## config.mk

```make
export PLATFORM = ihp-sg13g2
export DESIGN_NAME = magnitude_peak_meter
export DESIGN_NICKNAME = d
export VERILOG_FILES = /design/src/rtl/sdr_display_pkg.sv /design/src/rtl/window_peak_detector.sv /design/src/rtl/magnitude_peak_meter.sv
export SDC_FILE = /design/constraint.sdc
export NUM_CORES = 1
export LEC_CHECK = 0
export BUFFER_PORTS_ARGS = -buffer_cell sg13g2_buf_2
export CORE_MARGIN = 20
export CORE_UTILIZATION = 45
export CTS_CLUSTER_SIZE = 6
export DETAILED_ROUTE_END_ITERATION = 6
export GPL_TIMING_DRIVEN = 0
export MAX_ROUTING_LAYER = Metal4
export PLACE_DENSITY_LB_ADDON = 0.08
export SLEW_MARGIN = 10
export SYNTH_ARGS = -nofsm -noshare
export SYNTH_HDL_FRONTEND = slang
export SYNTH_SLANG_ARGS = --single-unit
```

## constraint.sdc

```tcl
create_clock -name sys_clk -period 6.1 [get_ports sys_clk]
set_input_delay 0.305 -clock sys_clk [delete_from_list [all_inputs] [get_ports sys_clk]]
set_output_delay 0.305 -clock sys_clk [all_outputs]
set_load 0.01 [all_outputs]
```

## src/rtl/sdr_display_pkg.sv

```systemverilog
// Shared types and helpers for the SDR magnitude display chain.
// Holds LED geometry, hold/decay FSM states and mag-to-level scaling.
package sdr_display_pkg;

   localparam int NUM_LEDS = 18;
   localparam int LEVEL_W  = 5;
   localparam int MAG_W    = 16;

   typedef enum logic [1:0] {
      TRACK = 2'd0,
      HOLD  = 2'd1,
      DECAY = 2'd2
   } meter_state_e;

   // (mag * 19) >> 16 maps 0..0xFFFF onto 0..18 LEDs
   function automatic logic [LEVEL_W-1:0] mag_to_level(
      input logic [MAG_W-1:0] m
   );
      logic [20:0] prod;
      prod = 21'(m) * 21'd19;
      return prod[20:16];
   endfunction

endpackage

```

## src/rtl/window_peak_detector.sv

```systemverilog
// Peak magnitude over fixed-length windows of strobed samples.
// Ports: sys_clk, reset, mag/mag_valid in; window_peak, window_done out.
module window_peak_detector
   import sdr_display_pkg::*;
#(
   parameter int unsigned WINDOW_LEN = 1024
) (
   input  logic             sys_clk,
   input  logic             reset,
   input  logic [MAG_W-1:0] mag,
   input  logic             mag_valid,
   output logic [MAG_W-1:0] window_peak,
   output logic             window_done
);

   localparam int unsigned CNT_W =
      (WINDOW_LEN > 1) ? $clog2(WINDOW_LEN) : 1;
   localparam logic [CNT_W-1:0] LAST_IDX = CNT_W'(WINDOW_LEN - 1);

   logic [CNT_W-1:0] cnt_q, cnt_d;
   logic [MAG_W-1:0] win_max_q, win_max_d;
   logic [MAG_W-1:0] window_peak_q, window_peak_d;
   logic             window_done_q, window_done_d;
   logic [MAG_W-1:0] run_max;

   always_comb begin
      run_max       = (mag > win_max_q) ? mag : win_max_q;
      cnt_d         = cnt_q;
      win_max_d     = win_max_q;
      window_peak_d = window_peak_q;
      window_done_d = 1'b0;
      if (mag_valid) begin
         if (cnt_q == LAST_IDX) begin
            // closing sample: publish and restart the window
            window_peak_d = run_max;
            window_done_d = 1'b1;
            win_max_d     = '0;
            cnt_d         = '0;
         end else begin
            win_max_d = run_max;
            cnt_d     = cnt_q + 1'b1;
         end
      end
   end

   always_ff @(posedge sys_clk) begin
      if (reset) begin
         cnt_q         <= '0;
         win_max_q     <= '0;
         window_peak_q <= '0;
         window_done_q <= 1'b0;
      end else begin
         cnt_q         <= cnt_d;
         win_max_q     <= win_max_d;
         window_peak_q <= window_peak_d;
         window_done_q <= window_done_d;
      end
   end

   assign window_peak = window_peak_q;
   assign window_done = window_done_q;

endmodule

```

## src/rtl/magnitude_peak_meter.sv

```systemverilog
// LED bar-graph meter with peak-hold dot, timed hold and stepwise decay.
// Ports: sys_clk, reset, mag/mag_valid in; display_lines, peak_level,
// window_peak, window_done out.
module magnitude_peak_meter
   import sdr_display_pkg::*;
#(
   parameter int unsigned WINDOW_LEN   = 1024,
   parameter int unsigned HOLD_CYCLES  = 25_000_000,
   parameter int unsigned DECAY_CYCLES = 2_500_000
) (
   input  logic                sys_clk,
   input  logic                reset,
   input  logic [MAG_W-1:0]    mag,
   input  logic                mag_valid,
   output logic [NUM_LEDS-1:0] display_lines,
   output logic [LEVEL_W-1:0]  peak_level,
   output logic [MAG_W-1:0]    window_peak,
   output logic                window_done
);

   localparam int unsigned HOLD_W =
      (HOLD_CYCLES > 1) ? $clog2(HOLD_CYCLES) : 1;
   localparam int unsigned DEC_W =
      (DECAY_CYCLES > 1) ? $clog2(DECAY_CYCLES) : 1;
   localparam logic [HOLD_W-1:0] HOLD_LOAD = HOLD_W'(HOLD_CYCLES - 1);
   localparam logic [DEC_W-1:0]  DEC_LOAD  = DEC_W'(DECAY_CYCLES - 1);

   meter_state_e        state_q, state_d;
   logic [LEVEL_W-1:0]  held_q, held_d;
   logic [LEVEL_W-1:0]  last_level_q, last_level_d;
   logic [HOLD_W-1:0]   hold_cnt_q, hold_cnt_d;
   logic [DEC_W-1:0]    dec_cnt_q, dec_cnt_d;
   logic [NUM_LEDS-1:0] display_lines_q, display_lines_d;
   logic [LEVEL_W-1:0]  new_level;
   logic                raise;

   window_peak_detector #(
      .WINDOW_LEN (WINDOW_LEN)
   ) u_win (
      .sys_clk     (sys_clk),
      .reset       (reset),
      .mag         (mag),
      .mag_valid   (mag_valid),
      .window_peak (window_peak),
      .window_done (window_done)
   );

   assign new_level = mag_to_level(window_peak);
   assign raise     = window_done && (new_level >= held_q);

   always_comb begin
      state_d      = state_q;
      held_d       = held_q;
      hold_cnt_d   = hold_cnt_q;
      dec_cnt_d    = dec_cnt_q;
      last_level_d = window_done ? new_level : last_level_q;
      if (raise) begin
         // a rising window wins over any timer expiry
         held_d     = new_level;
         state_d    = HOLD;
         hold_cnt_d = HOLD_LOAD;
      end else if (window_done && state_q == TRACK) begin
         state_d    = HOLD;
         hold_cnt_d = HOLD_LOAD;
      end else begin
         unique case (state_q)
            TRACK: begin
               state_d = TRACK;
            end
            HOLD: begin
               if (hold_cnt_q == '0) begin
                  state_d   = DECAY;
                  dec_cnt_d = DEC_LOAD;
               end else begin
                  hold_cnt_d = hold_cnt_q - 1'b1;
               end
            end
            DECAY: begin
               if (dec_cnt_q == '0) begin
                  // widened compare keeps held-1 from wrapping at 0
                  if ({1'b0, held_q} <= {1'b0, last_level_q} + 6'd1) begin
                     held_d  = last_level_q;
                     state_d = TRACK;
                  end else begin
                     held_d    = held_q - 1'b1;
                     dec_cnt_d = DEC_LOAD;
                  end
               end else begin
                  dec_cnt_d = dec_cnt_q - 1'b1;
               end
            end
            default: begin
               state_d = TRACK;
            end
         endcase
      end
   end

   always_comb begin
      display_lines_d = '0;
      for (int i = 0; i < NUM_LEDS; i++) begin
         display_lines_d[i] =
            (LEVEL_W'(i) < last_level_q) ||
            ((held_q != '0) && (LEVEL_W'(i) == held_q - 1'b1));
      end
   end

   always_ff @(posedge sys_clk) begin
      if (reset) begin
         state_q         <= TRACK;
         held_q          <= '0;
         last_level_q    <= '0;
         hold_cnt_q      <= '0;
         dec_cnt_q       <= '0;
         display_lines_q <= '0;
      end else begin
         state_q         <= state_d;
         held_q          <= held_d;
         last_level_q    <= last_level_d;
         hold_cnt_q      <= hold_cnt_d;
         dec_cnt_q       <= dec_cnt_d;
         display_lines_q <= display_lines_d;
      end
   end

   assign display_lines = display_lines_q;
   assign peak_level    = held_q;

endmodule

```

# Word-level counts from Yosys, hierarchy flattened
# Index checks and enable logic that the tools add are counted.
# word_totals
inputBits,19
wordCells,151
reg_bits,120
# op_classes
muxes,23
n_eq_ne,29
bitwise,4
n_addsub,5
mul,1
reduce_logical,56
n_lt_le_gt_ge,21
# op_table
operator,n
two-way mux 25 bit,4
two-way mux 22 bit,3
case mux 22 bit (2 select lines),1
"== test 4 x 5 -> 1 bit, first input constant",8
"less-than comparator 4 x 5 -> 1 bit, first input constant",8
two-way mux 16 bit,2
logical NOT 25 bit,1
two-way mux 5 bit,5
"subtractor 25 x 1 -> 25 bit, second input constant",1
logical NOT 22 bit,1
"subtractor 22 x 1 -> 22 bit, second input constant",1
"multiplier 16 x 5 -> 21 bit, second input constant",1
"== test 3 x 5 -> 1 bit, first input constant",4
logical AND 1 bit,20
"less-than comparator 3 x 5 -> 1 bit, first input constant",4
logical OR 1 bit,18
> comparator 16 bit,1
"!= test 4 bit, second input constant",3
"adder 10 x 1 -> 10 bit, second input constant",1
"== test 10 bit, second input constant",1
"== test 2 x 5 -> 1 bit, first input constant",2
"== test 5 bit, first input constant",2
"less-than comparator 1 x 5 -> 1 bit, first input constant",2
"less-than comparator 2 x 5 -> 1 bit, first input constant",2
other kinds (25),43

# Logic depth before layout (Yosys ltp)
# Gate-level depths: netlist of run 1.
# logic_depth
ltp_word,7
ltp_mapped,17
depth_no_buf,13

# By module
# From an unflattened synthesis of run 1, not the netlist that was laid out.
# unflattened
cells_unflattened,1110
area_unflattened_um2,15563.3
# modules_own_cells
mod,instances,area_per_inst_um2,seq_area_each_um2,cells_each
magnitude_peak_meter,1,11188.9,3772.1,834
window_peak_detector,1,4374.4,2106.5,276

# Least setup slack after synthesis of run 1
# OpenSTA, ideal clock, no wires.
# synth_timing
path_type,reg2reg
startpoint,"register u_win.window_peak_q[7], in the netlist u_win.window_peak[7]"
endpoint,register dec_cnt_q[7]
setup_time_ns,0.138
setup_slack_ns,3.698
arrival_time_ns,2.264
path_stages_with_launch,17
cell_sequence,dfrbpq_1 buf_16 xor2_1 xnor2_1 xnor2_1 xor2_1 nand4_1 or4_1 a21o_2 a22oi_1 nor3_1 a221oi_1 a221oi_1 buf_4 and2_2 buf_8 a221oi_1
# synth_between
elab_chain_cells,5
# synth_lines
element,line_no,rtl
start: declaration,window_peak_detector.sv:22,"logic [MAG_W-1:0] window_peak_q, window_peak_d;"
start signal: assignment,window_peak_detector.sv:55,window_peak_q <= window_peak_d;
multiplier 16 x 5 -> 21 bit,sdr_display_pkg.sv:20,prod = 21'(m) * 21'd19;
greater-or-equal comparator 5 bit,magnitude_peak_meter.sv:49,assign raise = window_done && (new_level >= held_q);
logical AND 1 bit,magnitude_peak_meter.sv:49,
inverter 1 bit (no line),--,
AND reduction 5 bit (no line),--,
end signal: assignment,magnitude_peak_meter.sv:121,dec_cnt_q <= dec_cnt_d;
end: declaration,magnitude_peak_meter.sv:32,"logic [DEC_W-1:0] dec_cnt_q, dec_cnt_d;"
# Every way passes these cells.
# A chain may end at the register's enable or synchronous reset.

# Worst setup path after layout of run 1
# layout_timing
startpoint,"register u_win.window_peak_q[7], in the netlist u_win.window_peak[7]"
endpoint,register hold_cnt_q[9]
# layout_between
elab_chain_cells,4
# layout_lines
element,line_no,rtl
multiplier 16 x 5 -> 21 bit,sdr_display_pkg.sv:20,
greater-or-equal comparator 5 bit,magnitude_peak_meter.sv:49,
logical AND 1 bit,magnitude_peak_meter.sv:49,
OR reduction 3 bit (no line),--,
end signal: assignment,magnitude_peak_meter.sv:120,hold_cnt_q <= hold_cnt_d;
end: declaration,magnitude_peak_meter.sv:31,"logic [HOLD_W-1:0] hold_cnt_q, hold_cnt_d;"
# Every way passes these cells.

==> qor.txt, run 1 <==
==========================================================================================
Detailed-placement wirelength estimate ......................................    23,800 um
Hold_buf cts ................................................................            0
Violated checks ............................................................. max-fanout violations
Placed inst area ............................................................   16,600 um2
Share of the synthesized area in the top cell type ..........................        0.396
Number of synthesis warnings ................................................            1
Final wirelength ............................................................    30,500 um
Final design area excluding fillers .........................................   18,200 um2
Worst Setup End Kind ........................................................    flip-flop
Biggest cell delay along the critical path ..................................      0.26 ns
Leak Pwr ....................................................................       968 nW
Vias per std cell ...........................................................         5.78
Count of nets after finishing ...............................................        1,314
R2r startpoint .............................................................. u_win.window_peak[7]
Die height ..................................................................       222 um
Count of boundary I/O pins ..................................................           59
Max transition margin .......................................................        0.769
RePlAce Congestion ..........................................................        0.595
Tapcell Cnt .................................................................            0
Area growth, synth to finish ................................................        22.4%
Count of nets left with antenna violations after detail routing .............            0
Power density over the cells ................................................   124 nW/um2
Area of the multi-input gates ...............................................     7820 um2
Final worst slack ...........................................................      2.83 ns
Worst min-delay path startpoint .............................................       mag[9]
Grt ovf .....................................................................            0
Number of storage elements in the synthesis netlist .........................          120
Crit path launch type .......................................................    flip-flop
X dimension of the die ......................................................       222 um
Clock tree root buffer cell ................................................. sg13g2_buf_8
Number of diodes ............................................................            0
Violation count after the first detailed-route iteration ....................          296
Via count of the first global-routing pass ..................................        7,896
Leading area contributor after synthesis .................................... sg13g2_dfrbpq_1
Min-Delay Path Class ........................................................ input pin to flip-flop
Setup Slack @ Placement .....................................................      2.81 ns
H-Tree Level Count ..........................................................            5
Period minus WS final .......................................................      3.27 ns
Crit path max-delay family .................................................. simple AND/OR/NAND/NOR gates
Final worst clock skew ......................................................   0.00712 ns
Critical path cell sequence ................................................. buf_16, buf_1, xor2_1, xnor2_1, xnor2_1, xor2_1, nand4_1, or4_1, a21o_2, nand3_1, nand3b_1, and2_1, a221oi_1, buf_2, buf_1, nand2b_1, buf_4, buf_1, a21oi_1
Max cap viols ...............................................................            0
Final Hold Violating Endpoints ..............................................            0
Post-layout total power .....................................................    0.00225 W
Number of standard-cell rows in the floorplan ...............................           47
TritonCTS Buffers ...........................................................           49
Number of optimization iterations in the first detailed-route pass ..........            4
Leading post-synthesis cells by instance count .............................. 120 x sg13g2_dfrbpq_1, 120 x sg13g2_nor2_1, 73 x sg13g2_o21ai_1
Start-to-end type of the worst setup path ................................... flip-flop to flip-flop
Max Freq ....................................................................    0.306 GHz
Global-route wire length before repair ......................................    49,200 um
Critical path buffers and inverters .........................................            6
Later-pin clock latency in the skew report ..................................      0.37 ns
Final Max Tran Viols ........................................................            0
Starting utilization of the core area .......................................        0.462
Total die area ..............................................................   49,100 um2
Share of synthesized area occupied by flip-flops and latches ................        0.396
Number of setup buffers added after CTS .....................................            0
Clock tree from TritonCTS ...................................................         done
Post-route DRC violation count ..............................................            0
Setup violation total in the final timing report ............................            0
Clock Sinks .................................................................          120
Cell seen most often among critical-path stages ............................. sg13g2_buf_1
Main area contributors after synthesis ...................................... sg13g2_dfrbpq_1 40%, sg13g2_nor2_1 5.9%, sg13g2_xnor2_1 4.7%
Data arrival time of the critical path ......................................      3.50 ns
Run status .................................................................. complete, but fails checks
Largest net degree at the start of global routing ...........................           17
Fin Setup TNS ...............................................................         0 ns
Post-Syn Area per Cell ......................................................     14.6 um2
Fraction of layout instances using a drive strength above 1 .................        0.117
Max Fanout on Critical Path .................................................            8
Via Count ...................................................................        7,525
Overall fraction of global-route tracks in use ..............................        0.118
Predominant post-synthesis flop cell ........................................ sg13g2_dfrbpq_1
Initial antenna violation count .............................................            0
Cell type of the slowest stage on the worst timing path ..................... sg13g2_or4_1
Worst endpoint required time ................................................      6.33 ns
Max-fanout violation count ..................................................            1
Launching instance or port of the critical path ............................. u_win.window_peak[7]
Maximum VDD drop ............................................................      2.63 mV
Mapped Cells ................................................................        1,013
Area of the mapped netlist ..................................................   14,800 um2
Number of buffers between clock root and the deepest sink ...................            3
Setup repair after global routing missed its margin .........................        false
Standard cell core area .....................................................   32,100 um2
Count of fill cells added during filler insertion ...........................        1,834
FF+latch area ...............................................................     5880 um2
Distinct cell type count after synthesis ....................................           47
Slew at the pin closest to its max-slew limit ...............................     0.579 ns
Number of gates resized after CTS ...........................................            0
Share of the clock period used by the worst path ............................        0.536
Detailed-route wire length per cell .........................................      23.5 um
Number of I/O port buffers ..................................................           56
Clock edge transition at the registers on the reported setup and hold paths .      0.03 ns
==========================================================================================
[sequential cells by signal, indices dropped and copies added (netlist names)]
| name | count |
|---|---|
| u_win.window_peak | 16 |
| peak_level | 5 |
| display_lines | 18 |
| u_win.window_done | 1 |
| u_win.win_max_q | 16 |
| u_win.cnt_q | 10 |
| hold_cnt_q | 25 |
| dec_cnt_q | 22 |
| state_q | 2 |
| last_level_q | 5 |
[cell families after synthesis]
kind of cell,count (synthesis),synth area share
buf+inv,129,0.0764
simple gates,413,0.245
flops,120,0.396
mux,22,0.0283
xor+xnor,82,0.0802
compound gates,246,0.174
other cells,1,0.000489
[path summary, 6_finish.rpt]
check | end | slack (ns) | cells past startpoint
worst max-delay path | hold_cnt_q[9] | 2.83 | 19
worst min-delay path | u_win.win_max_q[9] | 0.14 | 3
worst max register to register | hold_cnt_q[9] | 2.83 | 19
worst min register to register | hold_cnt_q[10] | 0.31 | 2
[worst reg2reg max path: cells and delay by family (launching register included)]
family,cells,stage delay [ns]
compound gates,3,0.44
flops,1,0.22
xor+xnor,4,0.75
simple gates,6,0.89
buf+inv,6,0.86
[power by group]
group / switching [W] / internal (W)
clock: 0.000316 / 0.000780
sequential: 0.00000491 / 0.00108
combinational: 0.0000426 / 0.0000258
[per-layer routing]
layer | global-route usage | wire length (um) | vias to the layer above
Metal1 | - | - | 4030
Metal3 | 0.148 | 14700 | 138
Metal5 | - | 0 | -
Metal4 | 0 | 637 | 0
Metal2 | 0.198 | 15200 | 3357
[layout make-up]
cell class,instances,area share
multi-input cells,763,0.430
flip-flops and latches,120,0.324
tie cells,120,0.0479
clock inverters,8,0.00240
inverters,56,0.0172
repair buffers,112,0.0503
plain buffers,73,0.0453
clock buffers,49,0.0828
[stage by stage]
| step | utilization | cells | hold WS, ns |
|---|---|---|---|
| 2_1_floorplan | - | 1132 | 0.285 |
| 3_3_place_gp | 0.504 | 1188 | 0.302 |
| 3_5_place_dp | 0.517 | 1244 | 0.302 |
| 4_1_cts | 0.565 | 1301 | 0.120 |
| 5_1_grt | 0.565 | 1301 | 0.125 |
| 6_report | 0.565 | 1301 | 0.142 |
[cells in the final DEF, fill, tap and decap left out, drive strengths merged, types with 32 or more instances in the layout]
| cell | count |
|---|---|
| nor2 | 122 |
| a22oi | 50 |
| tiehi | 120 |
| xnor2 | 48 |
| nand2 | 70 |
| nor3 | 33 |
| o21ai | 73 |
| a21oi | 71 |
| inv | 64 |
| dfrbpq | 120 |
| buf | 233 |
| a221oi | 32 |
| xor2 | 34 |
Note: power is estimated with default switching activity, not from simulation.
==> run 2: changes to the inputs <==
==> constraint.sdc (replaced) <==
create_clock -name sys_clk -period 2.9 [get_ports sys_clk]
set_input_delay 0.145 -clock sys_clk [delete_from_list [all_inputs] [get_ports sys_clk]]
set_output_delay 0.145 -clock sys_clk [all_outputs]
set_load 0.01 [all_outputs]
==> run 2 against run 1 <==
Against the previous run: the flow still finishes with violations (max-fanout violations); sequential power up 110%; critical endpoint is now dec_cnt_q[7]; setup slack worse by 2.7 ns; sequential cell count unchanged; non-clock buffer count up 65; largest cell class unchanged; global-route usage up 0.17 points; highest routed layer unchanged; clock-buffer cell count unchanged.
==> qor.txt, run 2 (synthesized netlist as in run 1, its figures left out) <==
==========================================================================================
Critical path cell sequence ................................................. buf_8, xor2_1, buf_1, nor2_1, o21ai_1, buf_2, xor2_1, buf_1, nand4_1, a221oi_1, buf_2, a22oi_1, mux2_1, a22oi_1, or2_1, a221oi_1, buf_4, buf_8, buf_16, o21ai_1, a221oi_1
Most common cell after layout, fill and taps aside .......................... sg13g2_buf_1
Min-Delay Path Class ........................................................ input pin to flip-flop
Clock edge transition at the registers on the reported setup and hold paths .      0.03 ns   about the same
Highest-count cells in the layout ignoring fill and taps .................... 123 x sg13g2_buf_1, 120 x sg13g2_tiehi, 119 x sg13g2_nor2_1
Setup Slack @ Placement .....................................................    -0.387 ns   -3.20 ns
Clock Sinks .................................................................          120   unchanged
Worst Setup End Kind ........................................................    flip-flop
Standard cell core area .....................................................   32,100 um2   unchanged
Max cap viols ...............................................................            0   unchanged
Violated checks ............................................................. max-fanout violations
Metal2 wire length ..........................................................    15,800 um   +3.5%
H-Tree Level Count ..........................................................            5   unchanged
Number of diodes ............................................................            0   unchanged
Run status .................................................................. complete, but fails checks
Initial antenna violation count .............................................            0   unchanged
Area growth, synth to finish ................................................        28.7%
Count of nets left with antenna violations after detail routing .............            0   unchanged
Max Fanout on Critical Path .................................................            8   unchanged
Post-route DRC violation count ..............................................            0   unchanged
Max-fanout violation count ..................................................            1   unchanged
Overall fraction of global-route tracks in use ..............................        0.120   +0.00165
Tapcell Cnt .................................................................            0   unchanged
Vias per std cell ...........................................................         5.75   -0.62%
Die height ..................................................................       222 um   unchanged
Largest net degree at the start of global routing ...........................           17   unchanged
Data arrival time of the critical path ......................................      2.99 ns   -0.51 ns
Number of standard-cell rows in the floorplan ...............................           47   unchanged
Clock tree from TritonCTS ...................................................         done
Total die area ..............................................................   49,100 um2   unchanged
Number of I/O port buffers ..................................................           56   unchanged
Detailed-placement wirelength estimate ......................................    23,800 um   unchanged
Count of fill cells added during filler insertion ...........................        1,785   -2.7%
Via Count ...................................................................        7,852   +4.3%
Clock share of power ........................................................        0.487   about the same
Hold slack final ............................................................    0.0620 ns   -0.0798 ns
Internal power consumption ..................................................    0.00397 W   +110%
Crit path launch type .......................................................    flip-flop
Count of nets after finishing ...............................................        1,379   +4.9%
Switching power as a share of total power ...................................        0.163   +0.000875
Start-to-end type of the worst setup path ................................... flip-flop to flip-flop
TritonCTS Buffers ...........................................................           49   unchanged
Count of boundary I/O pins ..................................................           59   unchanged
Maximum VDD drop ............................................................      6.08 mV   +130%
Global-route wire length before repair ......................................    50,100 um   +1.9%
Final worst clock skew ......................................................   0.00813 ns   +0.00101 ns
Biggest cell delay along the critical path ..................................      0.20 ns   -0.06 ns
Cell type of the slowest stage on the worst timing path ..................... sg13g2_a221oi_1
Total Metal4 wirelength after detailed routing ..............................       761 um   +19%
Worst endpoint required time ................................................      3.11 ns   -3.22 ns
Via count of the first global-routing pass ..................................        8,065   +2.1%
Clock tree root buffer cell ................................................. sg13g2_buf_8
Cell seen most often among critical-path stages ............................. sg13g2_a221oi_1
X dimension of the die ......................................................       222 um   unchanged
Final wirelength ............................................................    31,400 um   +2.8%
Seq pwr share ...............................................................        0.479   -0.002
Later-pin clock latency in the skew report ..................................      0.37 ns   about the same
Starting utilization of the core area .......................................        0.462   unchanged
Number of buffers between clock root and the deepest sink ...................            3   unchanged
Final Hold Violating Endpoints ..............................................            0   unchanged
Detailed-route wire length per cell .........................................      23.0 um   -2.1%
Max transition margin .......................................................        0.777   +0.00814
Number of flip-flops in the largest register ................................           25   unchanged
Power density over the cells ................................................   248 nW/um2   +100%
Leak Pwr ....................................................................       928 nW   -4.1%
Metal3 wire len .............................................................    14,900 um   +1.3%
Number of optimization iterations in the first detailed-route pass ..........            5   +1
Worst hold path depth .......................................................            3   unchanged
Setup violation total in the final timing report ............................            0   unchanged
Violation count after the first detailed-route iteration ....................          337   +14%
RePlAce Congestion ..........................................................        0.595   unchanged
Period minus WS final .......................................................      2.77 ns   -0.498 ns
Grt ovf .....................................................................            0   unchanged
Slew at the pin closest to its max-slew limit ...............................     0.558 ns   -0.0204 ns
Cell depth of the worst flop-to-flop path ...................................           21   +2
Share of the clock period used by the worst path ............................        0.956   +0.420
Relative contribution of combinational cells to total power .................        0.033   +0.002
Biggest register ............................................................   hold_cnt_q
Max Freq ....................................................................    0.361 GHz   +18%
Final Max Tran Viols ........................................................            0   unchanged
Setup repair after global routing missed its margin .........................         true
Power dissipated by switching net loads .....................................   0.000771 W   +110%
Fraction of layout instances using a drive strength above 1 .................        0.143   +0.0259
Final worst slack ...........................................................     0.127 ns   -2.70 ns
==========================================================================================
## run 2: cell type report
| class | count | area (um2) | area share |
|---|---|---|---|
| buffer | 71 | 771 | 0.0404 |
| clock buffer | 49 | 1500 | 0.0788 |
| clock inverter | 8 | 43.5 | 0.00228 |
| inverter | 56 | 312 | 0.0163 |
| multi-input combinational | 763 | 7870 | 0.412 |
| sequential | 120 | 5890 | 0.308 |
| tie | 120 | 871 | 0.0456 |
| timing repair buffer | 179 | 1830 | 0.0959 |
## run 2: power groups by stage
stage | clock [W] | sequential, W | combinational [W]
detailed placement | 0 | 0.00229 | 0.000142
CTS | 0.00233 | 0.00227 | 0.000156
finish | 0.00231 | 0.00227 | 0.000159
global placement | 0 | 0.00229 | 0.000133
floorplan | 0 | 0.00229 | 0.0000950
global route | 0.00242 | 0.00227 | 0.000178
## run 2: layer usage
layer   track usage  part of all wire
Metal5            -                 0
Metal2        0.203              0.50
Metal4            0             0.024
Metal3        0.149              0.47
## run 2: what timing repair did
| action | 4_1_cts | 5_1_grt |
|---|---|---|
| hold buffers | 16 | 0 |
| endpoints found under the setup margin | 51 | 46 |
| setup buffers | 23 | 28 |
| hold endpoints to repair | 16 | 0 |
| gates resized for setup | 14 | 54 |
| pin swaps | 25 | 46 |
## run 2: worst max-delay path: cells and delay by family, from the launching register on
kind                      cells  cell delay [ns]
and+or+nand+nor               3             0.30
DFF                           1             0.19
buffers and inverters         8             0.86
xor gates and xnor gates      2             0.31
AOI/OAI and AO/OA             7             0.80
muxes                         1             0.16
## run 2: worst paths after layout
kind / from / slack, ns / to
hold / removal: mag_valid / 0.06 / u_win.win_max_q[15]
setup / recovery: u_win.window_peak[6] / 0.13 / dec_cnt_q[7]
hold reg to reg: hold_cnt_q[10] / 0.31 / hold_cnt_q[10]
setup reg to reg: u_win.window_peak[6] / 0.13 / dec_cnt_q[7]
## run 2: metrics by stage
step	cells	power (W)	util	instance area [um2]	setup TNS [ns]
5_1_grt	1366	0.00488	0.594	19100	-0.579
2_1_floorplan	1132	0.00238	-	15700	0
4_1_cts	1340	0.00476	0.579	18600	0
3_5_place_dp	1244	0.00243	0.517	16600	-11.23
3_3_place_gp	1188	0.00242	0.504	16200	0
6_report	1366	0.00474	0.594	19100	0
